===== config.mk =====
export PLATFORM = asap7
export DESIGN_NAME = demux_stream
export DESIGN_NICKNAME = d
export VERILOG_FILES = /design/src/rtl/demux_stream.sv
export SDC_FILE = /design/constraint.sdc
export NUM_CORES = 1
export LEC_CHECK = 0
export BUFFER_PORTS_ARGS = -buffer_cell BUFx2_ASAP7_75t_R
export CAP_MARGIN = 20
export CORE_ASPECT_RATIO = 0.6
export CORE_MARGIN = 1
export CORE_UTILIZATION = 55
export CORNER = BC
export DETAILED_ROUTE_END_ITERATION = 8
export PLACE_DENSITY = 0.86
export SYNTH_ARGS = -nofsm -noshare
export SYNTH_HDL_FRONTEND = slang
export SYNTH_SLANG_ARGS = --single-unit

===== constraint.sdc =====
# times in ps, capacitances in fF
create_clock -name clk -period 240 [get_ports clk]
set_clock_uncertainty 5 [all_clocks]
set_input_delay 24 -clock clk [delete_from_list [all_inputs] [get_ports clk]]
set_output_delay 24 -clock clk [all_outputs]
set_load 1 [all_outputs]

===== src/rtl/demux_stream.sv =====
// demux_stream: registered 1-to-NUM_CH stream demultiplexer.
// Each channel owns a one-entry holding register. Words whose select is out of
// range are dropped, reported with a one-cycle err_sel pulse and counted.
module demux_stream #(
    parameter int DATA_W = 8,
    parameter int NUM_CH = 4,
    parameter int SEL_W  = 2,
    parameter int CNT_W  = 8
) (
    input  logic                     clk,
    input  logic                     rst,
    input  logic                     in_valid,
    output logic                     in_ready,
    input  logic [DATA_W-1:0]        in_data,
    input  logic [SEL_W-1:0]         in_sel,
    output logic [NUM_CH-1:0]        out_valid,
    input  logic [NUM_CH-1:0]        out_ready,
    output logic [NUM_CH*DATA_W-1:0] out_data,
    output logic                     err_sel,
    output logic [CNT_W-1:0]         drop_count
);

    localparam logic [CNT_W-1:0] CNT_MAX = {CNT_W{1'b1}};

    logic [NUM_CH-1:0]        valid_q, valid_d;
    logic [NUM_CH*DATA_W-1:0] data_q, data_d;
    logic                     err_q, err_d;
    logic [CNT_W-1:0]         cnt_q, cnt_d;
    logic                     sel_ok;
    logic                     accept;

    // Select decode and input readiness; channel matching is done by loop so an
    // out-of-range select never indexes past the channel vectors.
    always_comb begin
        sel_ok   = (32'(in_sel) < NUM_CH);
        in_ready = 1'b1;
        for (int k = 0; k < NUM_CH; k++) begin
            if (32'(in_sel) == k) begin
                in_ready = !valid_q[k] || out_ready[k];
            end
        end
        accept = in_valid && in_ready && sel_ok;
    end

    // Next state: drain, then accept overrides so drain+accept replaces the word
    // without a bubble; drop flag and saturating drop counter.
    always_comb begin
        valid_d = valid_q;
        data_d  = data_q;
        for (int k = 0; k < NUM_CH; k++) begin
            if (valid_q[k] && out_ready[k]) begin
                valid_d[k] = 1'b0;
            end
            if (accept && (32'(in_sel) == k)) begin
                valid_d[k]                  = 1'b1;
                data_d[k*DATA_W +: DATA_W]  = in_data;
            end
        end
        err_d = in_valid && !sel_ok;
        cnt_d = cnt_q;
        if (err_d && (cnt_q != CNT_MAX)) begin
            cnt_d = cnt_q + 1'b1;
        end
    end

    // State registers with synchronous reset; reset discards held words.
    always_ff @(posedge clk) begin
        if (rst) begin
            valid_q <= '0;
            data_q  <= '0;
            err_q   <= 1'b0;
            cnt_q   <= '0;
        end else begin
            valid_q <= valid_d;
            data_q  <= data_d;
            err_q   <= err_d;
            cnt_q   <= cnt_d;
        end
    end

    assign out_valid  = valid_q;
    assign out_data   = data_q;
    assign err_sel    = err_q;
    assign drop_count = cnt_q;

endmodule

===== asap7_excerpts/config.mk =====
# Some lines of asap7/config.mk
# The design's config.mk overrides what is set with ?=.
export DONT_USE_CELLS          = *x1p*_ASAP7* *xp*_ASAP7*
export DONT_USE_CELLS          += SDF* ICG*
export MIN_ROUTING_LAYER       ?= M2
export MIN_CLK_ROUTING_LAYER   ?= M4
export MAX_ROUTING_LAYER       ?= M7

===== asap7_excerpts/tech.lef =====
# Some lines of asap7/lef/asap7_tech_1x_201209.lef
LAYER M1
  TYPE ROUTING ;
  DIRECTION VERTICAL ;
  PITCH 0.036 ;
  WIDTH 0.018 ;
END M1
LAYER M2
  TYPE ROUTING ;
  DIRECTION HORIZONTAL ;
  WIDTH 0.018 ;
  PITCH 0.045 0.036 ;
END M2
LAYER M3
  TYPE ROUTING ;
  DIRECTION VERTICAL ;
  PITCH 0.036 ;
  WIDTH 0.018 ;
END M3
LAYER M4
  TYPE ROUTING ;
  DIRECTION HORIZONTAL ;
  PITCH 0.048 ;
  WIDTH 0.024 ;
END M4
LAYER M5
  TYPE ROUTING ;
  DIRECTION VERTICAL ;
  PITCH 0.048 ;
  WIDTH 0.024 ;
END M5
LAYER M6
  TYPE ROUTING ;
  DIRECTION HORIZONTAL ;
  PITCH 0.064 ;
  WIDTH 0.032 ;
END M6
LAYER M7
  TYPE ROUTING ;
  DIRECTION VERTICAL ;
  PITCH 0.064 ;
  WIDTH 0.032 ;
  TYPE ROUTING ;
  DIRECTION VERTICAL ;
END M7
# Some lines of asap7/lef/asap7sc7p5t_28_R_1x_220121a.lef
SITE asap7sc7p5t
  CLASS CORE ;
  SIZE 0.054 BY 0.270 ;
END asap7sc7p5t

===== asap7_excerpts/setRC.tcl =====
# Some lines of asap7/setRC.tcl
# kohm/um and fF/um, for estimates until the routed wires are extracted.
set_layer_rc -layer M2 -resistance 4.62311E-02 -capacitance 1.84542E-01
set_layer_rc -layer M3 -resistance 3.63251E-02 -capacitance 1.53955E-01
set_layer_rc -layer M4 -resistance 2.03083E-02 -capacitance 1.89434E-01
set_layer_rc -layer M5 -resistance 1.93005E-02 -capacitance 1.71593E-01
set_layer_rc -layer M6 -resistance 1.18619E-02 -capacitance 1.76146E-01
set_layer_rc -layer M7 -resistance 1.25311E-02 -capacitance 1.47030E-01
set_wire_rc -signal -resistance 3.23151E-02 -capacitance 1.73323E-01
set_wire_rc -clock -resistance 5.13971E-02 -capacitance 1.44549E-01

===== asap7_excerpts/cells.lib =====
/* An excerpt, not the whole library; the values are those that the flow read. It holds, for a
   selection of cell families, the type with the most instances after synthesis of the first run.
   Some cells of the worst setup path after synthesis of the first run are included. Delay tables
   are given for some arcs of that path. Of an arc's conditions, only those that set its delay on
   the path are kept. Further tables are examples, with their first few index points only. All files
   have the units and conditions of the first. Everything else is left out. */
/* asap7/lib/NLDM/asap7sc7p5t_AO_RVT_FF_nldm_211120.lib.gz */
library (asap7sc7p5t_AO_RVT_FF_nldm_211120) {
  delay_model : table_lookup;
  capacitive_load_unit (1,ff);
  leakage_power_unit : "1pW";
  time_unit : "1ps";
  voltage_unit : "1V";
  input_threshold_pct_fall : 50;
  input_threshold_pct_rise : 50;
  nom_temperature : 0;
  nom_voltage : 0.77;
  output_threshold_pct_fall : 50;
  output_threshold_pct_rise : 50;
  slew_lower_threshold_pct_fall : 10;
  slew_lower_threshold_pct_rise : 10;
  slew_upper_threshold_pct_fall : 90;
  slew_upper_threshold_pct_rise : 90;
  operating_conditions (PVT_0P77V_0C) {
    process : 1;
    temperature : 0;
    voltage : 0.77;
  }
  lu_table_template (delay_template_7x7_x1) {
    variable_1 : input_net_transition;
    variable_2 : total_output_net_capacitance;
  }
  cell (AO21x1_ASAP7_75t_R) {
    area : 0.08748;
    pin (Y) {
      direction : output;
      function : "(A1 * A2) + (B)";
      max_capacitance : 46.08;
      timing () {
        related_pin : "B";
        timing_sense : positive_unate;
        timing_type : combinational;
        when : "(!A1 * A2)";
        cell_fall (delay_template_7x7_x1) {
          index_1 ("5, 10, 20, 40, 80, 160, 320");
          index_2 ("0.72, 1.44, 2.88, 5.76, 11.52, 23.04, 46.08");
          values ( \
            "14.9859, 17.1689, 20.9613, 27.8794, 41.2786, 67.9014, 121.083", \
            "16.1007, 18.2854, 22.0666, 28.9953, 42.4014, 69.0261, 122.209", \
            "18.1893, 20.3957, 24.1997, 31.1317, 44.5267, 71.1549, 124.335", \
            "21.4145, 23.7052, 27.5874, 34.5734, 48.0512, 74.688, 127.859", \
            "26.231, 28.6314, 32.6428, 39.769, 53.2913, 80.0352, 133.199", \
            "33.7709, 36.3984, 40.5847, 47.8101, 61.3779, 88.0961, 141.433", \
            "45.2899, 48.1824, 52.787, 60.49, 74.245, 101.124, 154.347" \
          );
        }
      }
    }
    pin (A1) {
      direction : input;
      capacitance : 0.620008;
      rise_capacitance : 0.620008;
      fall_capacitance : 0.611597;
    }
    pin (A2) {
      direction : input;
      capacitance : 0.634173;
      rise_capacitance : 0.634173;
      fall_capacitance : 0.634001;
    }
    pin (B) {
      direction : input;
      capacitance : 0.634463;
      rise_capacitance : 0.626818;
      fall_capacitance : 0.634463;
    }
  }
}
/* asap7/lib/NLDM/asap7sc7p5t_INVBUF_RVT_FF_nldm_220122.lib.gz */
library (asap7sc7p5t_INVBUF_RVT_FF_nldm_211120) {
  cell (BUFx2_ASAP7_75t_R) {
    area : 0.0729;
    leakage_power () {
      value : 86.9786;
    }
    pin (Y) {
      direction : output;
      function : "A";
      max_capacitance : 92.16;
    }
    pin (A) {
      direction : input;
      capacitance : 0.577042;
      rise_capacitance : 0.577042;
      fall_capacitance : 0.576706;
    }
  }
  cell (INVx1_ASAP7_75t_R) {
    area : 0.04374;
    leakage_power () {
      value : 32.6162;
    }
    pin (Y) {
      direction : output;
      function : "!A";
      max_capacitance : 46.08;
    }
    pin (A) {
      direction : input;
      capacitance : 0.683716;
      rise_capacitance : 0.683678;
      fall_capacitance : 0.683716;
    }
  }
}
/* asap7/lib/NLDM/asap7sc7p5t_OA_RVT_FF_nldm_211120.lib.gz */
library (asap7sc7p5t_OA_RVT_FF_nldm_211120) {
  cell (OA211x2_ASAP7_75t_R) {
    area : 0.11664;
    leakage_power () {
      value : 109.87;
    }
    pin (Y) {
      direction : output;
      function : "(A1 * B * C) + (A2 * B * C)";
      max_capacitance : 92.16;
    }
    pin (A1) {
      direction : input;
      capacitance : 0.541166;
      rise_capacitance : 0.536639;
      fall_capacitance : 0.541166;
    }
    pin (A2) {
      direction : input;
      capacitance : 0.570419;
      rise_capacitance : 0.570067;
      fall_capacitance : 0.570419;
    }
    pin (B) {
      direction : input;
      capacitance : 0.437017;
      rise_capacitance : 0.437017;
      fall_capacitance : 0.430291;
    }
    pin (C) {
      direction : input;
      capacitance : 0.447261;
      rise_capacitance : 0.447261;
      fall_capacitance : 0.439142;
    }
  }
}
/* asap7/lib/NLDM/asap7sc7p5t_SIMPLE_RVT_FF_nldm_211120.lib.gz */
library (asap7sc7p5t_SIMPLE_RVT_FF_nldm_250407) {
  lu_table_template (delay_template_7x7) {
    variable_1 : input_net_transition;
    variable_2 : total_output_net_capacitance;
  }
  cell (OR2x2_ASAP7_75t_R) {
    area : 0.08748;
    pin (Y) {
      direction : output;
      function : "(A) + (B)";
      max_capacitance : 92.16;
      timing () {
        related_pin : "A";
        timing_sense : positive_unate;
        timing_type : combinational;
        cell_fall (delay_template_7x7) {
          index_1 ("5, 10, 20, 40, 80, 160, 320");
          index_2 ("1.44, 2.88, 5.76, 11.52, 23.04, 46.08, 92.16");
          values ( \
            "16.6202, 19.0773, 23.1727, 30.3887, 44.0183, 70.8838, 124.417", \
            "17.8061, 20.2612, 24.362, 31.584, 45.2245, 72.0898, 125.627", \
            "20.041, 22.4971, 26.5933, 33.8285, 47.4623, 74.31, 127.844", \
            "23.4809, 26.0188, 30.2268, 37.5396, 51.2088, 78.0433, 131.603", \
            "28.4383, 31.1127, 35.4661, 42.9243, 56.6673, 83.543, 137.121", \
            "35.5634, 38.444, 43.0284, 50.6756, 64.5327, 91.4871, 145.055", \
            "45.8059, 49.0244, 54.0396, 62.037, 76.1454, 103.123, 156.634" \
          );
        }
      }
    }
    pin (A) {
      direction : input;
      capacitance : 0.574119;
      rise_capacitance : 0.561511;
      fall_capacitance : 0.574119;
    }
    pin (B) {
      direction : input;
      capacitance : 0.572042;
      rise_capacitance : 0.572042;
      fall_capacitance : 0.571471;
    }
  }
  cell (OR4x1_ASAP7_75t_R) {
    area : 0.10206;
    cell_leakage_power : 68.2901;
    leakage_power () {
      value : 68.2901;
    }
    pin (Y) {
      direction : output;
      function : "(A) + (B) + (C) + (D)";
      max_capacitance : 46.08;
    }
    pin (A) {
      direction : input;
      capacitance : 0.65693;
      rise_capacitance : 0.65693;
      fall_capacitance : 0.65538;
    }
    pin (B) {
      direction : input;
      capacitance : 0.613645;
      rise_capacitance : 0.602144;
      fall_capacitance : 0.613645;
    }
    pin (C) {
      direction : input;
      capacitance : 0.612334;
      rise_capacitance : 0.599666;
      fall_capacitance : 0.612334;
    }
    pin (D) {
      direction : input;
      capacitance : 0.630443;
      rise_capacitance : 0.61667;
      fall_capacitance : 0.630443;
    }
  }
}
/* asap7/lib/NLDM/asap7sc7p5t_SEQ_RVT_FF_nldm_220123.lib */
library (asap7sc7p5t_SEQ_RVT_FF_nldm_220123) {
  lu_table_template (delay_template_7x7) {
    variable_1 : input_net_transition;
    variable_2 : total_output_net_capacitance;
  }
  power_lut_template (passive_power_template_7x1) {
    variable_1 : input_transition_time;
  }
  cell (DFFHQNx1_ASAP7_75t_R) {
    area : 0.2916;
    leakage_power () {
      value : 150.698;
    }
    pin (QN) {
      direction : output;
      function : "IQN";
      max_capacitance : 46.08;
      timing () {
        related_pin : "CLK";
        timing_sense : non_unate;
        timing_type : rising_edge;
        cell_fall (delay_template_7x7) {
          index_1 ("5, 10, 20, 40, 80, 160, 320");
          index_2 ("0.72, 1.44, 2.88, 5.76, 11.52, 23.04, 46.08");
          values ( \
            "32.221, 35.789, 41.5655, 50.4255, 65.2031, 92.4605, 145.878", \
            "33.746, 37.3171, 43.095, 51.954, 66.7169, 93.9906, 147.409", \
            "36.461, 40.0331, 45.8049, 54.6668, 69.46, 96.7046, 150.123", \
            "40.3932, 43.9543, 49.7248, 58.5865, 73.3693, 100.627, 154.045", \
            "45.564, 49.1282, 54.8955, 63.7651, 78.5317, 105.809, 159.231", \
            "52.3004, 55.8437, 61.6145, 70.4879, 85.2735, 112.537, 165.966", \
            "60.604, 64.1543, 69.9242, 78.7897, 93.5819, 120.861, 174.31" \
          );
        }
      }
    }
    pin (CLK) {
      direction : input;
      capacitance : 0.52201;
      rise_capacitance : 0.517449;
      fall_capacitance : 0.52201;
      internal_power () {
        when : "(!D * !QN)";
        fall_power (passive_power_template_7x1) {
          index_1 ("5, 10, 20");
          values ( \
            "0.729938, 0.724046, 0.718802" \
          );
        }
      }
    }
    pin (D) {
      direction : input;
      capacitance : 0.62135;
      rise_capacitance : 0.62135;
      fall_capacitance : 0.619256;
    }
    ff (IQN,IQNN) {
      clocked_on : "CLK";
      next_state : "!D";
    }
  }
}

# Use of the excerpt's cells after synthesis of the first run
# synth_cells_by_type
lib_cell,n,area_um2
INVx1,46,2.012
DFFHQNx1,36,10.498
OA211x2,24,2.799
OR4x1,17,1.735
BUFx2,17,1.239
AO21x1,8,0.700
OR2x2,3,0.262
other types (17),42,5.016
all cells,193,24.261

# Cell delays on the worst setup path before layout of the first run
# No wires, ideal clock.
# synth_path_start
path_kind,register to output
launch_clock_arrival_ps,0.0
# synth_arcs
lib_cell,arc,edge_in_out,in_slew_ps,fanout,load_fF,cell_delay_ps
DFFHQNx1,CLK -> QN,rise -> fall,0.0,2,1.26,33.4
OR2x2,A -> Y,fall -> fall,16.2,2,2.61,21.2
BUFx2,A -> Y,fall -> fall,11.0,10,6.69,22.5
OA211x2,A2 -> Y,fall -> fall,19.5,1,0.63,24.9
AO21x1,B -> Y,fall -> fall,9.2,1,1.00,16.8
# synth_capture
arrival_ps,118.7
required_ps,211.0
setup_slack_ps,92.3

==> summary.txt, run 1 <==
length of routed M4 wiring: 71 um
part of the Yosys area used for sequential elements: 43.3%
Cell Area, Synth: 24.3 um2
shortest period the worst path allows: 200 ps
post-synth cell types: 24
class of the most critical hold timing path: input pin to flip-flop
post-synthesis to final-layout area growth: 17.2%
Die H: 7.14 um
final hold violations: 0
mean routed wirelength per cell: 1.82 um
CTS tree: done
DRC errors left: 0
clock tree sinks: 36
length of routed M3 wiring: 210 um
Via-to-Cell Ratio: 6.75
post-detailed-placement half-perimeter wirelength: 382 um
net count of the finished layout: 258
Logic pwr share: 16.8%
setup repair after global routing missed its margin: false
Setup violations, final: 0
number of CTS-inserted buffers: 5
P_int: 323 uW
part of the power in the clock network: 27.5%
endpoint kind of the worst setup timing path: output port
later-pin clock latency in the skew report: 37 ps
cell count after synthesis: 193
Synth Warn #: 1
static power due to leakage: 0.0166 uW
relative slew slack: 66.1%
share of power burned in registers: 55.7%
Initial DRT Pass Iterations: 4
ratio of final minimum period to clock period: 83.2%
maximum operating frequency: 5.01 GHz
number of global-route vias before repair: 1802
maximum number of pins on one net before global-route repair: 27
GP Congestion: 0.526
P per Cell Area: 15400 nW/um2
number of flip-flops and latches in the synthesized netlist: 36
grt ovf: 0
gr usage total: 8.28%
maximum fanout along the worst path: 11
Worst Setup Slack post-DPL: 63.5 ps
routed vias: 1869
number of fillers in the final layout: 255
Antenna Violating Nets Remaining: 0
CTS Hold Bufs: 1
cell row count: 18
wire length of the first global-routing pass: 790 um
critical-path cell list: OR2x2 -> OA211x2 -> AO21x1 -> BUFx2
signal arrival time at the worst endpoint: 171 ps
cell chosen for the clock root: BUFx2_ASAP7_75t_R
routed wire length: 503 um
maxcap violations: 0
number of slew-limit violations in the final report: 0
measured slew at the worst slew-check pin: 109 ps
clock tree buffer depth: 2
final setup slack of the worst path: 40.4 ps
buffers added on ports: 53
Switch Pwr: 116 uW
final sum of negative setup slack: 0 ps
kind of launch point of the worst setup path: flip-flop
I/O Pins: 63
sum of internal, switching and leakage power: 439 uW
status: complete, no violations
Die X-Extent: 10.6 um
DIE AREA: 75.5 um2
clock-pin slew of the registers on the worst-case setup and hold paths: 23 ps
Slowest Stage Delay on Critical Path: 40 ps
Max stage delay cell, worst path: DFFHQNx1_ASAP7_75t_R
initial standard-cell utilization of the core: 58.5%
antenna diode instance count: 0
DRT M2 WL: 191 um
post-synthesis area per instance: 0.126 um2
required time worst endpoint: 211 ps
post-cts repair resize count: 0
fraction of final layout cells sized beyond drive strength 1: 40.7%
worst ir drop on vdd: 4.03 mV
initial detailed-routing violation count: 52
type of the worst setup path: flip-flop to output port
floorplan core area: 41.5 um2
Net Sw Frac: 26.5%
H-tree depth reported by CTS: 2
total setup buffers inserted after CTS: 0
critical path: cells and delay by family, from the launching register on:
family / cells / cell delay [ps]
compound gates: 2 / 45
flops: 1 / 40
simple gates: 1 / 31
buf+inv: 1 / 14
final cells by class:
type                    instances  area [um2]  area share, %
flip-flops and latches         36        10.5           36.9
multi-input cells              87        9.83           34.6
repair buffers                 54        3.94           13.8
inverters                      48        2.13           7.49
well taps                      36        1.05           3.69
clock buffers                   7       0.598           2.10
tie cells                       9       0.394           1.38
routing by layer:
metal  GRT usage (%)  vias to the layer above  share of wire (%)
M1                 -                      739                  -
M2              17.9                      948                 38
M3              14.3                      145                 42
M4              4.90                       37                 14
M5              3.86                        0                6.0
M6                 0                        0                  0
M7                 0                        -                  0
power groups by stage:
| stage | clock network [uW] | logic [uW] | registers, uW |
|---|---|---|---|
| 3_3_place_gp | 0 | 72.3 | 254 |
| 3_5_place_dp | 0 | 73.0 | 254 |
| 5_1_grt | 127 | 77.5 | 245 |
| 4_1_cts | 120 | 73.8 | 245 |
| 2_1_floorplan | 0 | 53.7 | 253 |
| 6_report | 121 | 73.6 | 245 |
logic make-up after synthesis:
logic type / share of synthesized area, %
buffers and inverters: 16.0
other: 0.180
and+or+nand+nor: 17.7
AOI/OAI and AO/OA: 22.8
DFF: 43.3
cells in the mapped netlist:
| cell | count | area [um2] |
|---|---|---|
| OA211x2_ASAP7_75t_R | 24 | 2.80 |
| NAND2x2_ASAP7_75t_R | 1 | 0.146 |
| OR3x1_ASAP7_75t_R | 2 | 0.175 |
| AND4x2_ASAP7_75t_R | 2 | 0.233 |
| AO21x2_ASAP7_75t_R | 1 | 0.102 |
| BUFx6f_ASAP7_75t_R | 3 | 0.437 |
| OR2x2_ASAP7_75t_R | 3 | 0.262 |
| DFFHQNx1_ASAP7_75t_R | 36 | 10.5 |
| NOR2x1_ASAP7_75t_R | 4 | 0.350 |
| AOI211x1_ASAP7_75t_R | 8 | 1.40 |
| AOI21x1_ASAP7_75t_R | 2 | 0.233 |
| INVx2_ASAP7_75t_R | 2 | 0.117 |
| OR2x6_ASAP7_75t_R | 1 | 0.175 |
| OA21x2_ASAP7_75t_R | 3 | 0.306 |
| AND4x1_ASAP7_75t_R | 1 | 0.102 |
| INVx1_ASAP7_75t_R | 46 | 2.01 |
| NAND2x1_ASAP7_75t_R | 1 | 0.0875 |
| AND3x1_ASAP7_75t_R | 1 | 0.0875 |
| AND5x1_ASAP7_75t_R | 8 | 0.933 |
| AO21x1_ASAP7_75t_R | 8 | 0.700 |
| BUFx3_ASAP7_75t_R | 1 | 0.0875 |
| TIELOx1_ASAP7_75t_R | 1 | 0.0437 |
| OR4x1_ASAP7_75t_R | 17 | 1.74 |
| BUFx2_ASAP7_75t_R | 17 | 1.24 |
layout by cell type (no fill, tap or decap), drive strengths merged:
cell and count:
TIELO 9, OR4 17, AND5 8, NAND2 2, BUF 61, AO21 9
OR3 2, AOI211 8, INV 48, AND4 3, AOI21 2, NOR2 4
OA211 24, AND3 1, DFFHQN 36, OA21 3, OR2 4
final timing paths:
path / slack, ps / end / depth (start not counted) / start
setup / recovery: 40 / in_ready / 4 / out_valid[3]$_SDFFE_PP0P_
hold / removal: 4 / out_data[30]$_SDFFE_PP0P_ / 2 / in_data[6]
setup reg to reg: 92 / out_data[20]$_SDFFE_PP0P_ / 3 / out_valid[2]$_SDFFE_PP0P_
hold reg to reg: 36 / out_data[19]$_SDFFE_PP0P_ / 1 / out_data[19]$_SDFFE_PP0P_
state kept, by name, summed over array words and instances, names as in the netlist:
register	count
out_valid	4
out_data	32
metrics by stage:
stage,util (%),hold slack [ps],cell area (um2),std cells
2_1_floorplan,-,28.6,24.6,201
3_3_place_gp,66.9,35.3,27.8,269
3_5_place_dp,66.9,35.5,27.8,269
4_1_cts,68.6,3.78,28.4,277
5_1_grt,68.6,2.26,28.4,277
6_report,68.6,4.48,28.4,277
Power figures use the tool's default switching activity.
==> inputs of run 2 (changes only) <==
Settings changed: ABC_AREA set to 1, CORE_UTILIZATION 55 to 53, PLACE_DENSITY 0.86 to 0.81.
Clock period 240 ps to 205 ps, I/O delays scaled along.
==> summary.txt, run 2 <==
status: complete, no violations
Max stage delay cell, worst path: DFFHQNx1_ASAP7_75t_R
GP Congestion: 0.502
Die H: 7.78 um
class of the most critical hold timing path: input pin to flip-flop
net count of the finished layout: 305
worst ir drop on vdd: 5.34 mV
final hold violations: 0
fraction of post-synthesis cell area in the top cell type by area: 35.6%
Die X-Extent: 11.6 um
clock-pin slew of the registers on the worst-case setup and hold paths: 23 ps
fraction of final layout cells sized beyond drive strength 1: 36.7%
clock tree buffer depth: 2
endpoint kind of the worst setup timing path: output port
Setup violations, final: 0
post-detailed-placement half-perimeter wirelength: 426 um
shortest period the worst path allows: 183 ps
Initial DRT Pass Iterations: 2
area occupied by multi-input gates: 14.6 um2
later-pin clock latency in the skew report: 39 ps
P per Cell Area: 15600 nW/um2
number of flip-flops in the largest register: 32
sequential cell area: 10.5 um2
WP buf/inv: 1
Antenna Violating Nets Remaining: 0
post-synth cell types: 22
gr usage total: 7.79%
ratio of final minimum period to clock period: 89.1%
most used cell, CP: NOR2x1_ASAP7_75t_R
final setup slack of the worst path: 22.4 ps
slack of the worst reg-to-reg path: 25 ps
required time worst endpoint: 180 ps
number of flip-flops and latches in the synthesized netlist: 36
cells taking the most area after synthesis: DFFHQNx1_ASAP7_75t_R, NAND3x1_ASAP7_75t_R, AOI21x1_ASAP7_75t_R, OAI21x1_ASAP7_75t_R, INVx1_ASAP7_75t_R
antenna diode instance count: 0
number of CTS-inserted buffers: 5
number of slew-limit violations in the final report: 0
number of global-route vias before repair: 1930
kind of launch point of the worst setup path: flip-flop
floorplan core area: 54.2 um2
part of the Yosys area used for sequential elements: 35.6%
Most used DFF post-synth: DFFHQNx1_ASAP7_75t_R
most common cell in the synthesized netlist: INVx1_ASAP7_75t_R
launch point of the worst hold path: out_ready[1]
top cells by count, synth: INVx1_ASAP7_75t_R, DFFHQNx1_ASAP7_75t_R, AOI21x1_ASAP7_75t_R
type of the worst setup path: flip-flop to output port
mean routed wirelength per cell: 1.66 um
grt ovf: 0
cell row count: 21
relative slew slack: 72.7%
hold slack final: 0.616 ps
cell type contributing the most total cell area after synthesis: DFFHQNx1_ASAP7_75t_R
DRC errors left: 0
Slowest Stage Delay on Critical Path: 44 ps
wire length of the first global-routing pass: 884 um
critical-path cell list: NOR2x1 -> NOR2x1 -> NOR2x1 -> NAND2x1 -> BUFx2
post-route cell area: 34.8 um2
Cell Area, Synth: 29.5 um2
dpl cells: 314
maxcap violations: 0
Via-to-Cell Ratio: 6.22
number of fillers in the final layout: 301
share of flip-flops with an asynchronous set or reset: 0%
static power due to leakage: 0.0211 uW
delay-heaviest family, CP: simple AND/OR/NAND/NOR gates
worst setup path start: out_valid[3]$_SDFFE_PP0P_
CTS tree: done
cell count after synthesis: 222
commonest non-fill, non-tap cells in the layout: BUFx2_ASAP7_75t_R, INVx1_ASAP7_75t_R, DFFHQNx1_ASAP7_75t_R, AOI21x1_ASAP7_75t_R, OAI21x1_ASAP7_75t_R
maximum operating frequency: 5.48 GHz
setup repair after global routing missed its margin: false
Finished Layout Cells: 331
total setup buffers inserted after CTS: 0
final sum of negative setup slack: 0 ps
Worst Setup Slack post-DPL: 15.8 ps
area of placed instances: 33.5 um2
maximum fanout along the worst path: 4
post-synthesis area per instance: 0.133 um2
DIE AREA: 90.4 um2
post-cts repair resize count: 0
I/O Pins: 63
initial standard-cell utilization of the core: 54.4%
Synth Warn #: 1
measured slew at the worst slew-check pin: 87.3 ps
buffers added on ports: 53
initial detailed-routing violation count: 31
signal arrival time at the worst endpoint: 157 ps
cell chosen for the clock root: BUFx2_ASAP7_75t_R
routed wire length: 551 um
H-tree depth reported by CTS: 2
routed vias: 2060
critical register-to-register path startpoint: out_valid[3]$_SDFFE_PP0P_
clock tree sinks: 36
post-synthesis to final-layout area growth: 18.2%
CTS Hold Bufs: 8
commonest non-fill, non-tap cell in the layout: BUFx2_ASAP7_75t_R
maximum number of pins on one net before global-route repair: 27
==> run 2: cell types whose count changed after synthesis, moves of 14 or more <==
cell                 change
AOI21x1_ASAP7_75t_R     +25
OAI21x1_ASAP7_75t_R     +25
NAND3x1_ASAP7_75t_R     +24
OA211x2_ASAP7_75t_R     -24
OR4x1_ASAP7_75t_R       -17
OA21x2_ASAP7_75t_R      +14
==> run 2: cell families (layout without fill, tap and decap cells) <==
| logic type | Yosys count | in the layout | share of synthesized area [%] |
|---|---|---|---|
| AOI/OAI and AO/OA | 71 | 71 | 27.3 |
| buffers and inverters | 65 | 124 | 14.8 |
| and+or+nand+nor | 49 | 49 | 22.1 |
| DFF | 36 | 36 | 35.6 |
| other | 1 | 9 | 0.148 |
==> run 2: final timing paths <==
path / endpoint / cells after the start
worst min register to register: out_data[5]$_SDFFE_PP0P_ / 3
worst max-delay path: in_ready / 5
worst max register to register: out_data[8]$_SDFFE_PP0P_ / 7
worst min-delay path: out_valid[1]$_SDFFE_PP0P_ / 4
==> run 2: layout make-up <==
| class | count | share of cell area, % |
|---|---|---|
| inverters | 45 | 6.07 |
| multi-input cells | 120 | 41.8 |
| clock buffers | 8 | 1.80 |
| tie cells | 9 | 1.13 |
| well taps | 42 | 3.52 |
| flip-flops and latches | 36 | 30.1 |
| repair buffers | 71 | 15.6 |
==> run 2: power by group <==
part / switching [uW] / leakage [uW] / internal, uW / total [uW]
registers: 3.01 / 0.00591 / 276 / 279
logic: 77.4 / 0.0148 / 43.1 / 121
clock network: 87.7 / 0.000391 / 56.9 / 145
total: 168 / 0.0211 / 376 / 544
==> run 2: metrics by stage <==
stage,total power [uW],util [%]
after floorplan,387,-
after global placement,406,61.9
after detailed placement,407,61.9
after CTS,544,64.1
after global routing,557,64.3
final,544,64.3
==> run 2: per-layer routing <==
layer	GRT usage [%]	vias up	routed length, um
M1	-	819	-
M2	19.0	1061	237
M3	12.8	143	212
M4	4.11	37	71
M5	2.57	0	29
M6	0	0	0
M7	0	-	0
==> run 2: worst min-delay path, delay by kind of cell <==
family | cells | cell delay (ps)
and+or+nand+nor | 1 | 10
AOI/OAI and AO/OA | 1 | 8
buffers and inverters | 2 | 19
==> inputs of run 3 (changes only) <==
Settings changed: RECOVER_POWER set to 50.
==> summary.txt, run 3 (synthesized netlist as in run 2, its figures left out) <==
status: complete, no violations
sum of internal, switching and leakage power: 544 uW
number of slew-limit violations in the final report: 0
delay-heaviest family, CP: simple AND/OR/NAND/NOR gates
worst ir drop on vdd: 5.34 mV
Worst Setup Slack post-DPL: 15.8 ps
commonest non-fill, non-tap cells in the layout: BUFx2_ASAP7_75t_R, INVx1_ASAP7_75t_R, DFFHQNx1_ASAP7_75t_R, AOI21x1_ASAP7_75t_R, OAI21x1_ASAP7_75t_R
clock tree sinks: 36
most used cell, CP: NOR2x1_ASAP7_75t_R
initial standard-cell utilization of the core: 54.4%
post-route cell area: 34.8 um2
post-synthesis to final-layout area growth: 18.2%
critical-path cell list: NOR2x1 -> NOR2x1 -> NOR2x1 -> NAND2x1 -> BUFx2
DRC errors left: 0
post-detailed-placement half-perimeter wirelength: 426 um
fraction of final layout cells sized beyond drive strength 1: 36.7%
DRT M2 WL: 237 um
cell row count: 21
gr usage total: 7.79%
ratio of final minimum period to clock period: 89.1%
kind of launch point of the worst setup path: flip-flop
final setup slack of the worst path: 22.4 ps
endpoint kind of the worst setup timing path: output port
floorplan core area: 54.2 um2
type of the worst setup path: flip-flop to output port
initial detailed-routing violation count: 31
routed wire length: 551 um
antenna diode instance count: 0
number of global-route vias before repair: 1930
net count of the finished layout: 305
Initial DRT Pass Iterations: 2
clock-pin slew of the registers on the worst-case setup and hold paths: 23 ps
later-pin clock latency in the skew report: 39 ps
shortest period the worst path allows: 183 ps
Finished Layout Cells: 331
wire length of the first global-routing pass: 884 um
relative slew slack: 72.7%
signal arrival time at the worst endpoint: 157 ps
static power due to leakage: 0.0211 uW
H-tree depth reported by CTS: 2
routed vias: 2059
total setup buffers inserted after CTS: 0
buffers added on ports: 53
final sum of negative setup slack: 0 ps
number of flip-flops in the largest register: 32
final hold violations: 0
mean routed wirelength per cell: 1.66 um
setup repair after global routing missed its margin: false
measured slew at the worst slew-check pin: 87.3 ps
commonest non-fill, non-tap cell in the layout: BUFx2_ASAP7_75t_R
area of placed instances: 33.5 um2
Die X-Extent: 11.6 um
Setup violations, final: 0
maxcap violations: 0
grt ovf: 0
I/O Pins: 63
WP buf/inv: 1
Max stage delay cell, worst path: DFFHQNx1_ASAP7_75t_R
clock tree buffer depth: 2
dpl cells: 314
highest routed layer: M5
Die H: 7.78 um
Slowest Stage Delay on Critical Path: 44 ps
number of CTS-inserted buffers: 5
length of routed M3 wiring: 212 um
maximum number of pins on one net before global-route repair: 27
maximum operating frequency: 5.48 GHz
length of routed M4 wiring: 71 um
class of the most critical hold timing path: input pin to flip-flop
required time worst endpoint: 180 ps
cell chosen for the clock root: BUFx2_ASAP7_75t_R
Antenna Violating Nets Remaining: 0
GP Congestion: 0.502
P per Cell Area: 15600 nW/um2
DIE AREA: 90.4 um2
maximum fanout along the worst path: 4
Via-to-Cell Ratio: 6.22
CTS tree: done
run 3: cell types whose count changed in the layout (fill, tap and decap cells not counted):
cell	delta
BUFx3_ASAP7_75t_R	-1
BUFx2_ASAP7_75t_R	+1
run 3: final timing paths:
path                                   from                        end  slack [ps]  depth (start not counted)
setup / recovery  out_valid[3]$_SDFFE_PP0P_                   in_ready          22                          5
setup reg to reg  out_valid[3]$_SDFFE_PP0P_   out_data[8]$_SDFFE_PP0P_          25                          7
hold / removal                 out_ready[1]  out_valid[1]$_SDFFE_PP0P_         0.6                          4
hold reg to reg    out_data[5]$_SDFFE_PP0P_   out_data[5]$_SDFFE_PP0P_          39                          3
run 3: per-stage QoR:
stage / util (%) / hold WS (ps)
2_1_floorplan: - / 20.6
3_3_place_gp: 61.9 / 38.2
3_5_place_dp: 61.9 / 38.3
4_1_cts: 64.1 / 0.0322
5_1_grt: 64.2 / 0.880
6_report: 64.2 / 0.614
run 3: layout make-up:
cell class	count	area [um2]
repair buffers	71	5.41
inverters	45	2.11
fillers	302	19.4
flip-flops and latches	36	10.5
clock buffers	8	0.627
multi-input cells	120	14.6
tie cells	9	0.394
well taps	42	1.22
run 3: worst reg2reg max path, stage by stage, from the launching register on:
cell and delay, ps:
DFFHQNx1_ASAP7_75t_R 44, NOR2x1_ASAP7_75t_R 22, NOR2x1_ASAP7_75t_R 13, NOR2x1_ASAP7_75t_R 15, AOI21x1_ASAP7_75t_R 12, BUFx6f_ASAP7_75t_R 29, NAND3x1_ASAP7_75t_R 20, AOI21x1_ASAP7_75t_R 10
run 3: report_power, final:
part	total (uW)	internal (uW)	switching, uW
Combinational	120	43.0	77.4
Clock	145	56.9	87.7
Sequential	279	276	3.01
run 3: what timing repair did:
action,CTS,global route
endpoints found under the hold margin,8,1
hold buffers,8,1
resized for setup,0,0
run 3: per-layer routing:
metal / global-route usage [%] / vias to the layer above
M7: 0 / -
M6: 0 / 0
M5: 2.57 / 0
M4: 4.11 / 37
M3: 12.8 / 143
M2: 19.0 / 1060
M1: - / 819
